This design was run with a modified .lib file in place of the original IHP SG13G2 PDK's. Gate delays, capacitances and power were changed (see the excerpt below), so these are not the results of the original IHP SG13G2. The PDK's .lef, .gds and wire RC files are unchanged.

===== config.mk =====
export PLATFORM = ihp-sg13g2
export DESIGN_NAME = search_feeder
export DESIGN_NICKNAME = d
export VERILOG_FILES = /design/src/rtl/search_feeder.sv
export SDC_FILE = /design/constraint.sdc
export NUM_CORES = 1
export LEC_CHECK = 0
export BUFFER_PORTS_ARGS = -buffer_cell sg13g2_buf_2
export CORE_ASPECT_RATIO = 0.7
export CORE_MARGIN = 20
export CORE_UTILIZATION = 30
export DETAILED_ROUTE_END_ITERATION = 10
export HOLD_SLACK_MARGIN = 0.08
export LIB_FILES = /design/modified/sg13g2_stdcell_typ_1p20V_25C.lib
export SLEW_MARGIN = 10
export SYNTH_ARGS = -nofsm -noshare
export SYNTH_HDL_FRONTEND = slang
export SYNTH_SLANG_ARGS = --single-unit

===== constraint.sdc =====
create_clock -name clk -period 1.1 [get_ports clk]
set_input_delay 0.11 -clock clk [delete_from_list [all_inputs] [get_ports clk]]
set_output_delay 0.11 -clock clk [all_outputs]
set_load 0.02 [all_outputs]

===== src/rtl/search_feeder.sv =====
// search_feeder: loads ten elements serially, presents them in parallel to the
// minimum-search unit, sequences START/Done2/ACK and returns the result to the host.
module search_feeder #(
    parameter int DATA_W  = 7,
    parameter int N_ELEM  = 10,
    parameter int TIMEOUT = 200
) (
    input  logic              clk,
    input  logic              reset,
    input  logic [DATA_W-1:0] in_data,
    input  logic              in_valid,
    output logic              in_ready,
    output logic [DATA_W-1:0] A0,
    output logic [DATA_W-1:0] A1,
    output logic [DATA_W-1:0] A2,
    output logic [DATA_W-1:0] A3,
    output logic [DATA_W-1:0] A4,
    output logic [DATA_W-1:0] A5,
    output logic [DATA_W-1:0] A6,
    output logic [DATA_W-1:0] A7,
    output logic [DATA_W-1:0] A8,
    output logic [DATA_W-1:0] A9,
    output logic              START,
    input  logic              Done2,
    input  logic [3:0]        location,
    input  logic [6:0]        counter2,
    output logic              ACK,
    output logic [3:0]        res_location,
    output logic [6:0]        res_cycles,
    output logic              res_timeout,
    output logic              res_valid,
    input  logic              res_ready,
    output logic              busy
);

    typedef enum logic [2:0] {LOAD, ISSUE, WAIT, ACKN, RESULT} state_t;

    state_t            state;
    state_t            state_nxt;
    logic [3:0]        idx;
    logic [7:0]        wd;
    logic [DATA_W-1:0] a_q [N_ELEM];
    logic              beat;
    logic              last_beat;
    logic              timeout_hit;

    assign beat        = (state == LOAD) && in_valid;
    assign last_beat   = beat && (idx == 4'(N_ELEM - 1));
    assign timeout_hit = (wd == 8'(TIMEOUT - 1));

    always_ff @(posedge clk or negedge reset) begin
        if (!reset) begin
            state <= LOAD;
        end else begin
            state <= state_nxt;
        end
    end

    always_comb begin
        state_nxt = state;
        case (state)
            LOAD:    if (last_beat) state_nxt = ISSUE;
            ISSUE:   state_nxt = WAIT;
            WAIT: begin
                // Done2 takes priority over a watchdog expiring in the same cycle
                if (Done2)            state_nxt = ACKN;
                else if (timeout_hit) state_nxt = RESULT;
            end
            ACKN:    if (!Done2) state_nxt = RESULT;
            RESULT:  if (res_ready) state_nxt = LOAD;
            default: state_nxt = LOAD;
        endcase
    end

    always_ff @(posedge clk or negedge reset) begin
        if (!reset) begin
            idx          <= 4'd0;
            wd           <= 8'd0;
            res_location <= 4'd0;
            res_cycles   <= 7'd0;
            res_timeout  <= 1'b0;
            for (int i = 0; i < N_ELEM; i++) a_q[i] <= '0;
        end else begin
            if (beat) idx <= last_beat ? 4'd0 : idx + 4'd1;
            for (int i = 0; i < N_ELEM; i++) begin
                if (beat && idx == 4'(i)) a_q[i] <= in_data;
            end
            if (state == ISSUE) wd <= 8'd0;
            else if (state == WAIT) wd <= wd + 8'd1;
            if (state == WAIT) begin
                if (Done2) begin
                    res_location <= location;
                    res_cycles   <= counter2;
                    res_timeout  <= 1'b0;
                end else if (timeout_hit) begin
                    res_location <= 4'hF;
                    res_cycles   <= 7'h7F;
                    res_timeout  <= 1'b1;
                end
            end
        end
    end

    // Handshake outputs are pure state decodes so they never glitch
    assign in_ready  = (state == LOAD);
    assign START     = (state == ISSUE);
    assign ACK       = (state == ACKN);
    assign res_valid = (state == RESULT);
    assign busy      = (state != LOAD);

    assign A0 = a_q[0];
    assign A1 = a_q[1];
    assign A2 = a_q[2];
    assign A3 = a_q[3];
    assign A4 = a_q[4];
    assign A5 = a_q[5];
    assign A6 = a_q[6];
    assign A7 = a_q[7];
    assign A8 = a_q[8];
    assign A9 = a_q[9];

endmodule


===== ihp-sg13g2_excerpts/config.mk =====
# Excerpt of ihp-sg13g2/config.mk
# The design's config.mk overrides what is set with ?=.
export DONT_USE_CELLS += \
sg13g2_lgcp_1 \
sg13g2_sighold \
sg13g2_slgcp_1 \
sg13g2_dfrbp_2
export IO_PLACER_V ?= Metal2
export IO_PLACER_H ?= Metal3
export MIN_ROUTING_LAYER    ?= Metal2
export MAX_ROUTING_LAYER    ?= Metal5

===== ihp-sg13g2_excerpts/tech.lef =====
# Excerpt of ihp-sg13g2/lef/sg13g2_tech.lef
LAYER Metal2
  TYPE ROUTING ;
  DIRECTION VERTICAL ;
  PITCH 0.48 ;
  WIDTH 0.20 ;
END Metal2
LAYER Metal3
  TYPE ROUTING ;
  DIRECTION HORIZONTAL ;
  PITCH 0.42 ;
  WIDTH 0.20 ;
END Metal3
LAYER Metal4
  TYPE ROUTING ;
  DIRECTION VERTICAL ;
  PITCH 0.48 ;
  WIDTH 0.20 ;
END Metal4
LAYER Metal5
  TYPE ROUTING ;
  DIRECTION HORIZONTAL ;
  PITCH 0.42 ;
  WIDTH 0.20 ;
END Metal5
# Excerpt of ihp-sg13g2/lef/sg13g2_stdcell.lef
SITE CoreSite
  CLASS CORE ;
  SIZE 0.48 BY 3.78 ;
END CoreSite

===== ihp-sg13g2_excerpts/setRC.tcl =====
# Excerpt of ihp-sg13g2/setRC.tcl
# Resistance in kohm and capacitance in pF, per um of wire. Final timing uses extracted values instead.
set_layer_rc -layer Metal2 -resistance 2.53519E-03 -capacitance 1.69121E-04
set_layer_rc -layer Metal3 -resistance 1.54329E-03 -capacitance 1.82832E-04
set_layer_rc -layer Metal4 -resistance 6.31424E-04 -capacitance 1.66454E-04
set_layer_rc -layer Metal5 -resistance 6.84051E-04 -capacitance 8.57431E-05
set_wire_rc -signal -resistance 2.07259E-03 -capacitance 1.73072E-04
set_wire_rc -clock -resistance 2.48603E-03 -capacitance 1.44812E-04

===== ihp-sg13g2_excerpts/modified/cells.lib =====
/* modified .lib (not the original values) */
/* Excerpt of the modified library that the flow read. It holds, for a selection of cell families,
   the type with the most instances after synthesis of the first run. It also covers part of the
   worst setup path after layout of the first run. Delay tables are given for some arcs of that
   path, cut to the rows and columns near its slews and loads. Of an arc's conditions, only those
   that set its delay on the path are kept. Further tables are examples, with their first few index
   points only. Everything else is left out. */
/* /design/modified/sg13g2_stdcell_typ_1p20V_25C.lib (modified) */
library (sg13g2_stdcell_typ_1p20V_25C) {
  delay_model : table_lookup;
  capacitive_load_unit (1,pf);
  leakage_power_unit : "1pW";
  time_unit : "1ns";
  voltage_unit : "1V";
  nom_voltage : 1.2;
  power_lut_template (POWER_7x7ds1) {
    variable_1 : input_transition_time;
    variable_2 : total_output_net_capacitance;
  }
  lu_table_template (TIMING_DELAY_7x7ds1) {
    variable_1 : input_net_transition;
    variable_2 : total_output_net_capacitance;
  }
  power_lut_template (passive_POWER_7x1ds1) {
    variable_1 : input_transition_time;
  }
  cell (sg13g2_a22oi_1) {
    area : 10.8486;
    cell_leakage_power : 233.293;
    pin (Y) {
      direction : "output";
      function : "!((A1*A2)+(B1*B2))";
      max_capacitance : 0.3;
      timing () {
        related_pin : "B2";
        timing_sense : negative_unate;
        timing_type : combinational;
        when : "(A1 * !A2)";
        cell_rise (TIMING_DELAY_7x7ds1) {
          index_1 ("0.0186, 0.0966");
          index_2 ("0.001, 0.0234");
          values ( \
            "0.0640286, 0.237493", \
            "0.100501, 0.283815" \
          );
        }
      }
    }
    pin (A1) {
      direction : "input";
      capacitance : 0.00325879;
    }
    pin (A2) {
      direction : "input";
      capacitance : 0.00325047;
    }
    pin (B1) {
      direction : "input";
      capacitance : 0.00318976;
    }
    pin (B2) {
      direction : "input";
      capacitance : 0.00316616;
    }
  }
  cell (sg13g2_and2_1) {
    area : 9.072;
    cell_leakage_power : 390.812;
    pin (X) {
      direction : "output";
      function : "(A*B)";
      max_capacitance : 0.3;
      timing () {
        related_pin : "A";
        timing_sense : positive_unate;
        timing_type : combinational;
        cell_rise (TIMING_DELAY_7x7ds1) {
          index_1 ("0.0186, 0.0966");
          index_2 ("0.001, 0.0234");
          values ( \
            "0.0669605, 0.136433", \
            "0.0994721, 0.169927" \
          );
        }
      }
    }
    pin (A) {
      direction : "input";
      capacitance : 0.00233916;
    }
    pin (B) {
      direction : "input";
      capacitance : 0.00233323;
    }
  }
  cell (sg13g2_buf_2) {
    area : 9.072;
    cell_leakage_power : 246.901;
    pin (X) {
      direction : "output";
      function : "A";
      max_capacitance : 0.6;
      timing () {
        related_pin : "A";
        timing_sense : positive_unate;
        timing_type : combinational;
        cell_fall (TIMING_DELAY_7x7ds1) {
          index_1 ("0.0966, 0.174");
          index_2 ("0.001, 0.0468, 0.078");
          values ( \
            "0.107062, 0.176164, 0.214909", \
            "0.1333, 0.204498, 0.243411" \
          );
        }
      }
    }
    pin (A) {
      direction : "input";
      capacitance : 0.00298596;
    }
  }
  cell (sg13g2_dfrbpq_1) {
    area : 48.9888;
    cell_leakage_power : 750.459;
    pin (Q) {
      direction : "output";
      function : "IQ";
      max_capacitance : 0.3;
      timing () {
        related_pin : "CLK";
        timing_sense : non_unate;
        timing_type : rising_edge;
        cell_rise (TIMING_DELAY_7x7ds1) {
          index_1 ("0.0186, 0.0966, 0.174");
          index_2 ("0.001, 0.0234");
          values ( \
            "0.153186, 0.217125", \
            "0.190005, 0.254508", \
            "0.215161, 0.279545" \
          );
        }
      }
    }
    pin (CLK) {
      direction : "input";
      capacitance : 0.00329592;
      internal_power () {
        rise_power (passive_POWER_7x1ds1) {
          index_1 ("0.0186, 0.0966, 0.174");
          values ( \
            "0.0166807, 0.0160974, 0.0161372" \
          );
        }
      }
    }
    pin (D) {
      direction : "input";
      capacitance : 0.00168935;
    }
    pin (RESET_B) {
      direction : "input";
      capacitance : 0.00605313;
    }
    ff (IQ,IQN) {
      clear : "RESET_B'";
      clocked_on : "CLK";
      next_state : "D";
    }
  }
  cell (sg13g2_inv_1) {
    area : 5.4432;
    cell_leakage_power : 111.516;
    pin (Y) {
      direction : "output";
      function : "!(A)";
      max_capacitance : 0.3;
      timing () {
        related_pin : "A";
        timing_sense : negative_unate;
        timing_type : combinational;
        cell_rise (TIMING_DELAY_7x7ds1) {
          index_1 ("0.0186, 0.0966");
          index_2 ("0.001, 0.0234");
          values ( \
            "0.0226212, 0.0933866", \
            "0.0438167, 0.140117" \
          );
        }
      }
      internal_power () {
        related_pin : "A";
        rise_power (POWER_7x7ds1) {
          index_1 ("0.0186, 0.0966, 0.174");
          index_2 ("0.001, 0.0234, 0.039");
          values ( \
            "0.00154874, 0.00199158, 0.00198549", \
            "0.00154828, 0.00174507, 0.00182326", \
            "0.00173543, 0.00168825, 0.00173549" \
          );
        }
      }
    }
    pin (A) {
      direction : "input";
      capacitance : 0.00260938;
    }
  }
  cell (sg13g2_mux2_1) {
    area : 18.144;
    cell_leakage_power : 411.386;
    pin (X) {
      direction : "output";
      function : "(!S*A0)+(S*A1)";
      max_capacitance : 0.3;
      timing () {
        related_pin : "A0";
        timing_sense : positive_unate;
        timing_type : combinational;
        cell_rise (TIMING_DELAY_7x7ds1) {
          index_1 ("0.0186, 0.0966");
          index_2 ("0.001, 0.0234");
          values ( \
            "0.0629876, 0.119291", \
            "0.0913016, 0.14787" \
          );
        }
      }
      internal_power () {
        related_pin : "S";
        rise_power (POWER_7x7ds1) {
          index_1 ("0.0186, 0.0966");
          index_2 ("0.001, 0.0234, 0.039");
          values ( \
            "0.0125259, 0.0130512, 0.0130891", \
            "0.0123999, 0.0128985, 0.0129791" \
          );
        }
      }
    }
    pin (A0) {
      direction : "input";
      capacitance : 0.00283616;
    }
    pin (A1) {
      direction : "input";
      capacitance : 0.0029423;
    }
    pin (S) {
      direction : "input";
      capacitance : 0.00515132;
    }
  }
  cell (sg13g2_nand2_2) {
    area : 10.8864;
    pin (Y) {
      direction : "output";
      function : "!(A*B)";
      max_capacitance : 0.6;
      timing () {
        related_pin : "A";
        timing_sense : negative_unate;
        timing_type : combinational;
        cell_fall (TIMING_DELAY_7x7ds1) {
          index_1 ("0.0966, 0.174, 0.3294");
          index_2 ("0.001, 0.0468, 0.078");
          values ( \
            "0.0369848, 0.129113, 0.180265", \
            "0.0459491, 0.156441, 0.210731", \
            "0.058015, 0.199437, 0.262903" \
          );
        }
      }
    }
    pin (A) {
      direction : "input";
      capacitance : 0.00698952;
    }
    pin (B) {
      direction : "input";
      capacitance : 0.00714141;
    }
  }
  cell (sg13g2_nand3_1) {
    area : 9.072;
    cell_leakage_power : 148.214;
    pin (Y) {
      direction : "output";
      function : "!(A*B*C)";
      max_capacitance : 0.3;
    }
    pin (A) {
      direction : "input";
      capacitance : 0.00359971;
    }
    pin (B) {
      direction : "input";
      capacitance : 0.00376186;
    }
    pin (C) {
      direction : "input";
      capacitance : 0.00372396;
    }
  }
  cell (sg13g2_nor2_1) {
    area : 7.2576;
    cell_leakage_power : 207.309;
    pin (Y) {
      direction : "output";
      function : "!(A+B)";
      max_capacitance : 0.3;
    }
    pin (A) {
      direction : "input";
      capacitance : 0.00367922;
    }
    pin (B) {
      direction : "input";
      capacitance : 0.00353206;
    }
  }
  cell (sg13g2_nor4_2) {
    area : 21.7728;
    pin (Y) {
      direction : "output";
      function : "!(A+B+C+D)";
      max_capacitance : 0.6;
      timing () {
        related_pin : "B";
        timing_sense : negative_unate;
        timing_type : combinational;
        cell_rise (TIMING_DELAY_7x7ds1) {
          index_1 ("0.0186, 0.0966");
          index_2 ("0.001, 0.0468");
          values ( \
            "0.122362, 0.43839", \
            "0.151538, 0.469094" \
          );
        }
      }
    }
    pin (A) {
      direction : "input";
      capacitance : 0.00696824;
    }
    pin (B) {
      direction : "input";
      capacitance : 0.00691776;
    }
    pin (C) {
      direction : "input";
      capacitance : 0.00686319;
    }
    pin (D) {
      direction : "input";
      capacitance : 0.0066961;
    }
  }
  cell (sg13g2_o21ai_1) {
    area : 9.072;
    cell_leakage_power : 216.554;
    pin (Y) {
      direction : "output";
      function : "!((A1+A2)*B1)";
      max_capacitance : 0.3;
      timing () {
        related_pin : "A2";
        timing_sense : negative_unate;
        timing_type : combinational;
        cell_fall (TIMING_DELAY_7x7ds1) {
          index_1 ("0.0186, 0.0966, 0.174");
          index_2 ("0.001, 0.0234");
          values ( \
            "0.0519056, 0.176448", \
            "0.0825866, 0.222738", \
            "0.0993581, 0.260901" \
          );
        }
      }
    }
    pin (A1) {
      direction : "input";
      capacitance : 0.00323669;
    }
    pin (A2) {
      direction : "input";
      capacitance : 0.00320698;
    }
    pin (B1) {
      direction : "input";
      capacitance : 0.00308124;
    }
  }
  cell (sg13g2_or2_1) {
    area : 9.072;
    cell_leakage_power : 263.11;
    pin (X) {
      direction : "output";
      function : "(A+B)";
      max_capacitance : 0.3;
      timing () {
        related_pin : "A";
        timing_sense : positive_unate;
        timing_type : combinational;
        cell_rise (TIMING_DELAY_7x7ds1) {
          index_1 ("0.0186, 0.0966");
          index_2 ("0.001, 0.0234, 0.039");
          values ( \
            "0.0698947, 0.151703, 0.20556", \
            "0.115978, 0.198435, 0.252357" \
          );
        }
      }
    }
    pin (A) {
      direction : "input";
      capacitance : 0.00328344;
    }
    pin (B) {
      direction : "input";
      capacitance : 0.00305517;
    }
  }
  cell (sg13g2_xnor2_1) {
    area : 14.5152;
    cell_leakage_power : 348.633;
    pin (Y) {
      direction : "output";
      function : "!(A^B)";
      max_capacitance : 0.3;
      timing () {
        related_pin : "A";
        timing_sense : non_unate;
        timing_type : combinational;
        cell_rise (TIMING_DELAY_7x7ds1) {
          index_1 ("0.0186, 0.0966");
          index_2 ("0.001, 0.0234");
          values ( \
            "0.0473246, 0.162181", \
            "0.0712859, 0.190167" \
          );
        }
      }
    }
    pin (A) {
      direction : "input";
      capacitance : 0.00747698;
    }
    pin (B) {
      direction : "input";
      capacitance : 0.00676745;
    }
  }
}

# results with the modified .lib
# Use of the excerpt's cells after synthesis of the first run
# synth_cells_by_type
cell_type	count	area_um2
dfrbpq_1	97	4751.9
mux2_1	72	1306.4
inv_1	28	152.4
nor2_1	14	101.6
a22oi_1	12	130.2
nand3_1	8	72.6
buf_2	7	63.5
o21ai_1	7	63.5
nand2_2	6	65.3
xnor2_1	5	72.6
and2_1	5	45.4
or2_1	1	9.1
other types (16)	44	437.3
all cells	306	7271.7

# Worst setup path after layout of the first run, arc by arc
# Extracted parasitics: loads include the wires, and delays are computed at the effective capacitance, not at the whole load.
# layout_path_start
kind	register -> register
launch_clk_at_ns	0.3468
# layout_arcs
cell_type	arc	edges	wire_delay_in_ns	in_slew_ns	load_cap_pF	cell_delay_ns
dfrbpq_1	CLK->Q	rise->rise	0.0000	0.0346	0.0229	0.2232
nand2_2	A->Y	rise->fall	0.0002	0.0974	0.0210	0.0772
nor4_2	B->Y	fall->rise	0.0004	0.0632	0.0049	0.1660
o21ai_1	A2->Y	rise->fall	0.0000	0.1240	0.0139	0.1737
buf_2	A->X	fall->fall	0.0002	0.1467	0.0376	0.1799
a22oi_1	B2->Y	fall->rise	0.0007	0.0792	0.0049	0.1236
# layout_path_end
arrival_time_ns	1.2920
required_ns	1.3124
setup_slack_ns	0.0204

# results with the modified .lib
==> impl_metrics.json, run 1 <==
{
  "status": "finished, violations left",
  "violations": "fanout limit",
  "finalNetCount": 525,
  "power_mw": 18.6,
  "rsz0062_at_grt": "yes",
  "hold_viol_final": 0,
  "wl_um": 16200,
  "dr.pass1.iters": 4,
  "setup_viol": 0,
  "share_comb_of_total_power": 0.207,
  "fillers": 1328,
  "die_x_um": 226,
  "ys_seq_area_frac": 0.653,
  "path_max_fanout": 8,
  "dieArea_mm2": 0.0385,
  "finClkSkew_ns": 0.00442,
  "yosys_warnings": 1,
  "clockRootBuffer": "buf_8",
  "worst_slew_pin_slew_ns": 0.292,
  "leakagePower_nw": 1840,
  "p_per_area_mw_per_mm2": 1850,
  "placed_cell_area_mm2": 0.00862,
  "synth_nets": 329,
  "yosysTopAreaCell": "dfrbpq_1",
  "numCtsBuffers": 17,
  "finalCritPeriodShare": 0.981,
  "worstSetupEndpointType": "register",
  "clk_pin_slew_worst_paths_ns": 0.03,
  "seq_area_mm2": 0.00476,
  "p_int_mw": 15.1,
  "multiInputGateArea_mm2": 0.00229,
  "drc": 0,
  "drv_slew": 0,
  "io_buffers": 109,
  "drv_fanout": 1,
  "htreeDepth": 4,
  "pin_count": 110,
  "hpwl_um": 12300,
  "fmax_mhz": 926,
  "ir_drop_mv": 12.8,
  "reg2reg_slack_ns": 0.02,
  "final_common_cell": "buf_2",
  "p_seq_frac": 0.547,
  "dieHeight_um": 170,
  "utilization": 0.432,
  "finalWeightedCongestion": 0.556,
  "synth_cell_type_count": 28,
  "design_area_mm2": 0.0100,
  "final_cell_mix": "133 x buf_2, 92 x dfrbpq_1, 72 x mux2_1, 41 x buf_1, 27 x inv_1",
  "grt_pass1_vias": 3187,
  "p_clk_frac": 0.247,
  "vias": 2888,
  "core-area_mm2": 0.0232,
  "synth_area_per_cell_um2": 23.8,
  "critical_path_arrival_ns": 1.29,
  "whs_ns": 0.170,
  "synth_area_mm2": 0.00727,
  "critPathLaunchType": "register",
  "area_growth_pct": 37.7,
  "track_usage": 0.0567,
  "critPathKind": "register to register",
  "maxCapViolations": 0,
  "grt_max_degree": 17,
  "period_minus_slack_ns": 1.08,
  "cp.required_ns": 1.31,
  "via_per_inst": 5.61,
  "cts_tree": "built",
  "hold_path.class": "input port to register",
  "cts_sinks": 97,
  "diodes": 0,
  "drt_iter0_drc": 141,
  "clockBufferDepth": 2,
  "place_ws_ns": -0.0683,
  "ys_ff_latch": 97,
  "slew-limit-headroom": 0.883,
  "start_util": 0.314,
  "antenna_found_initial": 0,
  "fin_ws_ns": 0.0204,
  "p_switching_mw": 3.44,
  "grt_pass1_wl_um": 24000,
  "fin_cells": 515,
  "postRouteAntennaNets": 0,
  "tapCellCount": 0,
  "clk_latency_ns": 0.35,
  "wire_per_inst_um": 31.4,
  "overflow": 0,
  "p_sw_frac": 0.185,
  "netlist.area_leader.share": 0.653,
  "placementRows": 33,
  "layout-drive-gt1-share": 0.355,
  "synthCells": 306,
  "setup_tns_ns": 0,
  "yosys-top-cells-area": "dfrbpq_1 65%, mux2_1 18%, inv_1 2.1%",
  "synth-main-ff-cell": "dfrbpq_1",
  "place_inst": 456
}
critical path: stages (launching register included):
cell      delay, ns
dfrbpq_1       0.22
nand2_2        0.08
nor4_2         0.17
o21ai_1        0.17
buf_2          0.18
a22oi_1        0.12
worst paths after layout:
path | endpoint | depth (start not counted) | start
worst min register to register | A0[3] | 1 | A0[3]
worst max register to register | res_cycles[3] | 5 | wd[6]
worst min-delay path | idx[0] | 4 | in_valid
max in group asynchronous | A2[1] | 4 | reset
worst max-delay path | res_cycles[3] | 5 | wd[6]
min in group asynchronous | res_cycles[2] | 2 | reset
final cells by class:
cell class                      instances  area share
Multi-Input combinational cell        168       0.228
Clock buffer                           32      0.0884
Sequential cell                        97       0.475
Timing Repair Buffer                  190       0.193
Inverter                               28      0.0154
per-layer routing:
layer,wire (um),vias up,track usage
Metal1,-,1532,-
Metal2,8270,1321,0.134
Metal3,7790,35,0.0970
Metal4,129,0,0
Metal5,0,-,0
logic make-up (layout without fill, tap and decap cells):
| family | after synthesis | in the layout | share of synthesized area |
|---|---|---|---|
| multiplexers | 72 | 72 | 0.180 |
| buffers and inverters | 41 | 250 | 0.0387 |
| XOR/XNOR | 6 | 6 | 0.0120 |
| AND/OR/NAND/NOR | 65 | 65 | 0.0816 |
| flip-flops | 97 | 97 | 0.653 |
| AO/OA/AOI/OAI | 25 | 25 | 0.0346 |
power groups by stage:
| stage | Combinational, mW | Clock (mW) | Sequential (mW) |
|---|---|---|---|
| after floorplan | 1.51 | 0 | 10.6 |
| after global placement | 3.54 | 0 | 10.2 |
| after detailed placement | 3.59 | 0 | 10.2 |
| after CTS | 3.74 | 4.65 | 10.1 |
| after global routing | 4.09 | 4.78 | 10.2 |
| final | 3.84 | 4.58 | 10.1 |
cells in the mapped netlist, types with 4 or more instances:
library cell and instances:
a21oi_1 5, a22oi_1 12, and2_1 5, buf_2 7, dfrbpq_1 97, inv_1 28
mux2_1 72, nand2_1 6, nand2_2 6, nand2b_1 6, nand3_1 8, nor2_1 14
nor2b_1 5, nor3_1 4, o21ai_1 7, xnor2_1 5
sequential cells by signal, indices dropped and copies added, names as in the netlist, 7 cells and up:
register    cells
A6              7
A3              7
A9              7
A4              7
A2              7
wd              8
res_cycles      7
A1              7
A5              7
A0              7
A7              7
A8              7
timing repair:
action,in CTS,in global routing
pin swaps,6,15
setup buffers,6,3
endpoints found under the setup margin,12,37
gates cloned,0,0
hold buffers,21,0
hold endpoints to repair,52,0
resized for setup,9,16
(Power assumes the default switching activity.)
==> run 2: changes to the inputs <==
--- a/config.mk
+++ b/config.mk
@@ -13,4 +13,5 @@
 export HOLD_SLACK_MARGIN = 0.08
 export LIB_FILES = /design/modified/sg13g2_stdcell_typ_1p20V_25C.lib
+export MAX_ROUTING_LAYER = Metal4
 export SLEW_MARGIN = 10
 export SYNTH_ARGS = -nofsm -noshare
==> constraint.sdc (replaced) <==
create_clock -name clk -period 1.1 [get_ports clk]
set_input_delay 0.11 -clock clk [delete_from_list [all_inputs] [get_ports clk]]
set_output_delay 0.11 -clock clk [all_outputs]
set_load 0.01 [all_outputs]
# results with the modified .lib
==> run 2 against run 1 <==
Register-to-register slack barely moved; maximum frequency fell by 0.44%; critical path depth did not move; clock skew barely moved; the run still ends with fanout limit unresolved; wire length rose by 0.14%; largest cell class unchanged; critical path type unchanged; sequential power barely moved; clock power barely moved; first-iteration DRC count rose by 33%; combinational power fell by 11%; non-clock buffer count rose by 1; sequential cell count did not move.
==> impl_metrics.json, run 2 (synthesis gave the netlist of run 1 again) <==
{
  "layout-drive-gt1-share": 0.355,
  "placementRows": 33,
  "wire_per_inst_um": 31.4,
  "via_per_inst": 5.64,
  "setup_viol": 0,
  "wl_um": 16200,
  "status": "finished, violations left",
  "design_area_mm2": 0.0100,
  "wl_metal3_um": 7820,
  "critPathKind": "register to register",
  "path_max_fanout": 8,
  "postRouteAntennaNets": 0,
  "hold_viol_final": 0,
  "worstHoldStart": "in_valid",
  "ff2ff_path_depth": 5,
  "critical_path_arrival_ns": 1.30,
  "tapCellCount": 0,
  "finalCritPeriodShare": 0.986,
  "clk_latency_ns": 0.35,
  "worstSetupEndpointType": "register",
  "grt_max_degree": 17,
  "pin_count": 110,
  "top_register": "wd",
  "area_growth_pct": 37.5,
  "fmax_mhz": 922,
  "hpwl_um": 12300,
  "track_usage": 0.0789,
  "place_ws_ns": -0.0683,
  "finalWeightedCongestion": 0.695,
  "io_buffers": 109,
  "cts_tree": "built",
  "utilization": 0.432,
  "core-area_mm2": 0.0232,
  "wl_metal4_um": 251,
  "slew-limit-headroom": 0.886,
  "cts_sinks": 97,
  "dieHeight_um": 170,
  "drt_iter0_drc": 187,
  "die_x_um": 226,
  "p_per_area_mw_per_mm2": 1820,
  "grt_pass1_wl_um": 24000,
  "min_path_cells": 4,
  "worst_slew_pin_slew_ns": 0.285,
  "placed_cell_area_mm2": 0.00862,
  "period_minus_slack_ns": 1.08,
  "clk_pin_slew_worst_paths_ns": 0.04,
  "diodes": 0,
  "timing.rr.start": "wd[6]",
  "ir_drop_mv": 12.8,
  "finClkSkew_ns": 0.00447,
  "reg2reg_slack_ns": 0.02,
  "cp.required_ns": 1.31,
  "overflow": 0,
  "finalNetCount": 526,
  "drv_fanout": 1,
  "dr.pass1.iters": 4,
  "final_cell_mix": "135 x buf_2, 92 x dfrbpq_1, 72 x mux2_1, 41 x buf_1, 28 x inv_1",
  "fin_ws_ns": 0.0156,
  "reg2reg_to": "res_cycles[3]",
  "numCtsBuffers": 17,
  "leakagePower_nw": 1840,
  "grt_pass1_vias": 3197,
  "hold_path.class": "input port to register",
  "clockRootBuffer": "buf_8",
  "final_common_cell": "buf_2",
  "drc": 0,
  "clockBufferDepth": 2,
  "wl_metal2_um": 8150,
  "holdPathEnd": "idx[0]",
  "antenna_found_initial": 0,
  "start_util": 0.314,
  "htreeDepth": 4,
  "rsz0062_at_grt": "yes",
  "drv_slew": 0,
  "dieArea_mm2": 0.0385,
  "maxCapViolations": 0,
  "fin_cells": 516,
  "largest_reg_flops": 8,
  "violations": "fanout limit",
  "critPathLaunchType": "register",
  "place_inst": 456,
  "vias": 2909
}
run 2: cell count changes in the layout (fill, tap and decap cells not counted):
cell   before  now
buf_2     133  135
buf_8       9    7
buf_4       2    3
inv_1      27   28
inv_2       1    0
run 2: cell type report:
| class | count | area [um2] |
|---|---|---|
| Inverter | 28 | 152 |
| Multi-Input combinational cell | 168 | 2290 |
| Clock buffer | 32 | 885 |
| Timing Repair Buffer | 191 | 1910 |
| Fill cell | 1330 | 13200 |
| Sequential cell | 97 | 4760 |
run 2: repair_timing:
| item | 4_1_cts | 5_1_grt |
|---|---|---|
| pin swaps | 8 | 13 |
| endpoints found under the hold margin | 52 | 0 |
| endpoints found under the setup margin | 12 | 37 |
| resized for setup | 10 | 12 |
| setup buffers | 6 | 4 |
| hold buffers | 21 | 0 |
run 2: how the worst max path moves through the flow:
stage	cells after the start	end	slack (ns)	start
CTS	5	res_valid	-0.004	state[0]
finish	5	res_cycles[3]	0.02	wd[6]
floorplan	6	A7[0]	0.07	state[2]
detailed placement	5	res_cycles[1]	-0.07	wd[4]
global placement	5	res_location[0]	0.01	wd[4]
global route	5	res_location[1]	-0.08	wd[6]
run 2: metal layers:
metal / up-vias / part of all wire / global-route usage
Metal4: 0 / 0.015 / 0
Metal1: 1531 / - / -
Metal2: 1334 / 0.50 / 0.134
Metal5: - / 0 / -
Metal3: 44 / 0.48 / 0.0970
run 2: where the power goes:
part	switching, mW	internal, mW	total (mW)
clock network	1.23	3.36	4.59
logic	1.34	2.09	3.43
registers	0.499	9.64	10.1
total	3.07	15.1	18.2
run 2: metrics by stage:
stage / TNS, ns / power [mW] / hold WS (ns)
after CTS: -0.00351 / 18.2 / 0.145
after floorplan: 0 / 11.8 / 0.205
after global routing: -0.492 / 18.7 / 0.154
final: 0 / 18.2 / 0.169
after detailed placement: -0.428 / 13.4 / 0.285
after global placement: 0 / 13.3 / 0.285
run 2: critical path: stages, from the launching register on:
cell and delay [ns]:
dfrbpq_1 0.23, nand2_2 0.08, nor4_2 0.17, o21ai_1 0.18, buf_2 0.18, a22oi_1 0.12
==> run 3: changes to the inputs <==
- CORE_UTILIZATION: 30 -> 25
- PLACE_DENSITY: not set -> 0.49
# results with the modified .lib
==> run 3 against run 2 <==
Clock-buffer cell count stayed put; cell area is 0.69% higher; critical path type unchanged; via count is 0.45% lower; sequential power hardly changed; the flow finishes with violations (fanout limit, setup timing); total power is 0.22% higher; worst hold slack worse by 0.021 ns; non-clock buffer count is 4 higher; register-to-register slack worse by 0.05 ns; utilization is 7.8 points lower.
==> impl_metrics.json, run 3 (synthesis gave the netlist of run 1 again) <==
{
  "status": "finished, violations left",
  "violations": "fanout limit, setup timing",
  "finalNetCount": 530,
  "fin_cells": 520,
  "grt_pass1_vias": 3228,
  "ir_drop_mv": 22.5,
  "cp.required_ns": 1.32,
  "numCtsBuffers": 17,
  "setup_viol": 8,
  "tapCellCount": 0,
  "hold_viol_final": 0,
  "cts_sinks": 97,
  "design_area_mm2": 0.0101,
  "power_mw": 18.2,
  "wl_metal2_um": 8590,
  "area_growth_pct": 38.5,
  "io_buffers": 109,
  "critical_path_arrival_ns": 1.35,
  "clockBufferDepth": 2,
  "start_util": 0.255,
  "grt_max_degree": 17,
  "clk_pin_slew_worst_paths_ns": 0.04,
  "antenna_found_initial": 0,
  "clk_latency_ns": 0.36,
  "pin_count": 110,
  "seq_area_mm2": 0.00476,
  "worst_slew_pin_slew_ns": 0.287,
  "largest_reg_flops": 8,
  "grt_pass1_wl_um": 24500,
  "core-area_mm2": 0.0285,
  "worstSetupEndpointType": "register",
  "wl_metal4_um": 176,
  "layout-drive-gt1-share": 0.356,
  "multiInputGateArea_mm2": 0.00226,
  "critPathKind": "register to register",
  "hold_path.class": "input port to register",
  "final_cell_mix": "136 x buf_2, 93 x dfrbpq_1, 72 x mux2_1, 39 x buf_1, 28 x inv_1",
  "fmax_mhz": 883,
  "dieHeight_um": 183,
  "critPathLaunchType": "register",
  "utilization": 0.354,
  "rsz0062_at_grt": "yes",
  "drv_fanout": 1,
  "postRouteAntennaNets": 0,
  "leakagePower_nw": 2520,
  "htreeDepth": 4,
  "slew-limit-headroom": 0.886,
  "cts_tree": "built",
  "placed_cell_area_mm2": 0.00869,
  "diodes": 0,
  "track_usage": 0.0701,
  "dr.pass1.iters": 4,
  "maxCapViolations": 0,
  "drv_slew": 0,
  "clockRootBuffer": "buf_8",
  "hpwl_um": 12800,
  "final_common_cell": "buf_2",
  "dieArea_mm2": 0.0446,
  "fillers": 1785,
  "overflow": 0,
  "place_inst": 458,
  "wl_um": 16500,
  "top_register": "wd",
  "p_per_area_mw_per_mm2": 1810,
  "placementRows": 37,
  "vias": 2896,
  "via_per_inst": 5.57,
  "path_max_fanout": 8,
  "die_x_um": 244,
  "drt_iter0_drc": 138,
  "period_minus_slack_ns": 1.13,
  "finalCritPeriodShare": 1.03,
  "finClkSkew_ns": 0.00820,
  "wl_metal3_um": 7760,
  "fin_ws_ns": -0.0324,
  "wire_per_inst_um": 31.8,
  "drc": 0,
  "finalWeightedCongestion": 0.632
}
## run 3: cell count changes in the layout (fill, tap and decap cells not counted), sizes merged
cell  previous run  this run
buf            202       206
## run 3: layout make-up
cell class,instances,area share
inverter,28,0.0151
sequential,97,0.473
clock buffer,32,0.0879
multi-input combinational,168,0.225
timing repair buffer,195,0.199
## run 3: per-stage QoR
| stage | setup TNS [ns] | setup slack (ns) | hold slack, ns |
|---|---|---|---|
| final | -0.139 | -0.0324 | 0.148 |
| after global routing | -1.19 | -0.0987 | 0.154 |
| after CTS | -0.0498 | -0.0233 | 0.134 |
| after detailed placement | -0.0409 | -0.0169 | 0.287 |
| after global placement | 0 | 0.00589 | 0.284 |
| after floorplan | 0 | 0.0702 | 0.205 |
## run 3: worst max-delay path, cell delays in order (launching register included)
cell      delay (ns)
dfrbpq_1        0.18
or2_1           0.17
nor4_2          0.19
o21ai_1         0.20
buf_4           0.16
a22oi_1         0.11
## run 3: per-layer routing
layer   track usage  part of all wire
Metal5            -                 0
Metal2        0.120              0.52
Metal4            0             0.011
Metal3       0.0864              0.47
## run 3: timing repair
action	in CTS	in global routing
setup buffers	8	1
gates resized for setup	14	5
hold buffers	21	0
endpoints found under the setup margin	13	49
pin swaps	6	14
endpoints found under the hold margin	53	0
## run 3: path summary, 6_finish.rpt
path | endpoint | startpoint | depth (start not counted) | slack [ns]
worst max-delay path | res_cycles[4] | wd[4] | 5 | -0.03
worst min-delay path | idx[0] | in_valid | 4 | 0.15
worst max register to register | res_cycles[4] | wd[4] | 5 | -0.03
worst min register to register | state[0] | state[2] | 1 | 0.29
max in group asynchronous | res_location[1] | reset | 4 | 0.27
min in group asynchronous | A3[5] | reset | 2 | 0.45
## run 3: power breakdown
group	switching, mW	internal [mW]
Clock	1.23	3.36
Sequential	0.502	9.64
Combinational	1.33	2.14
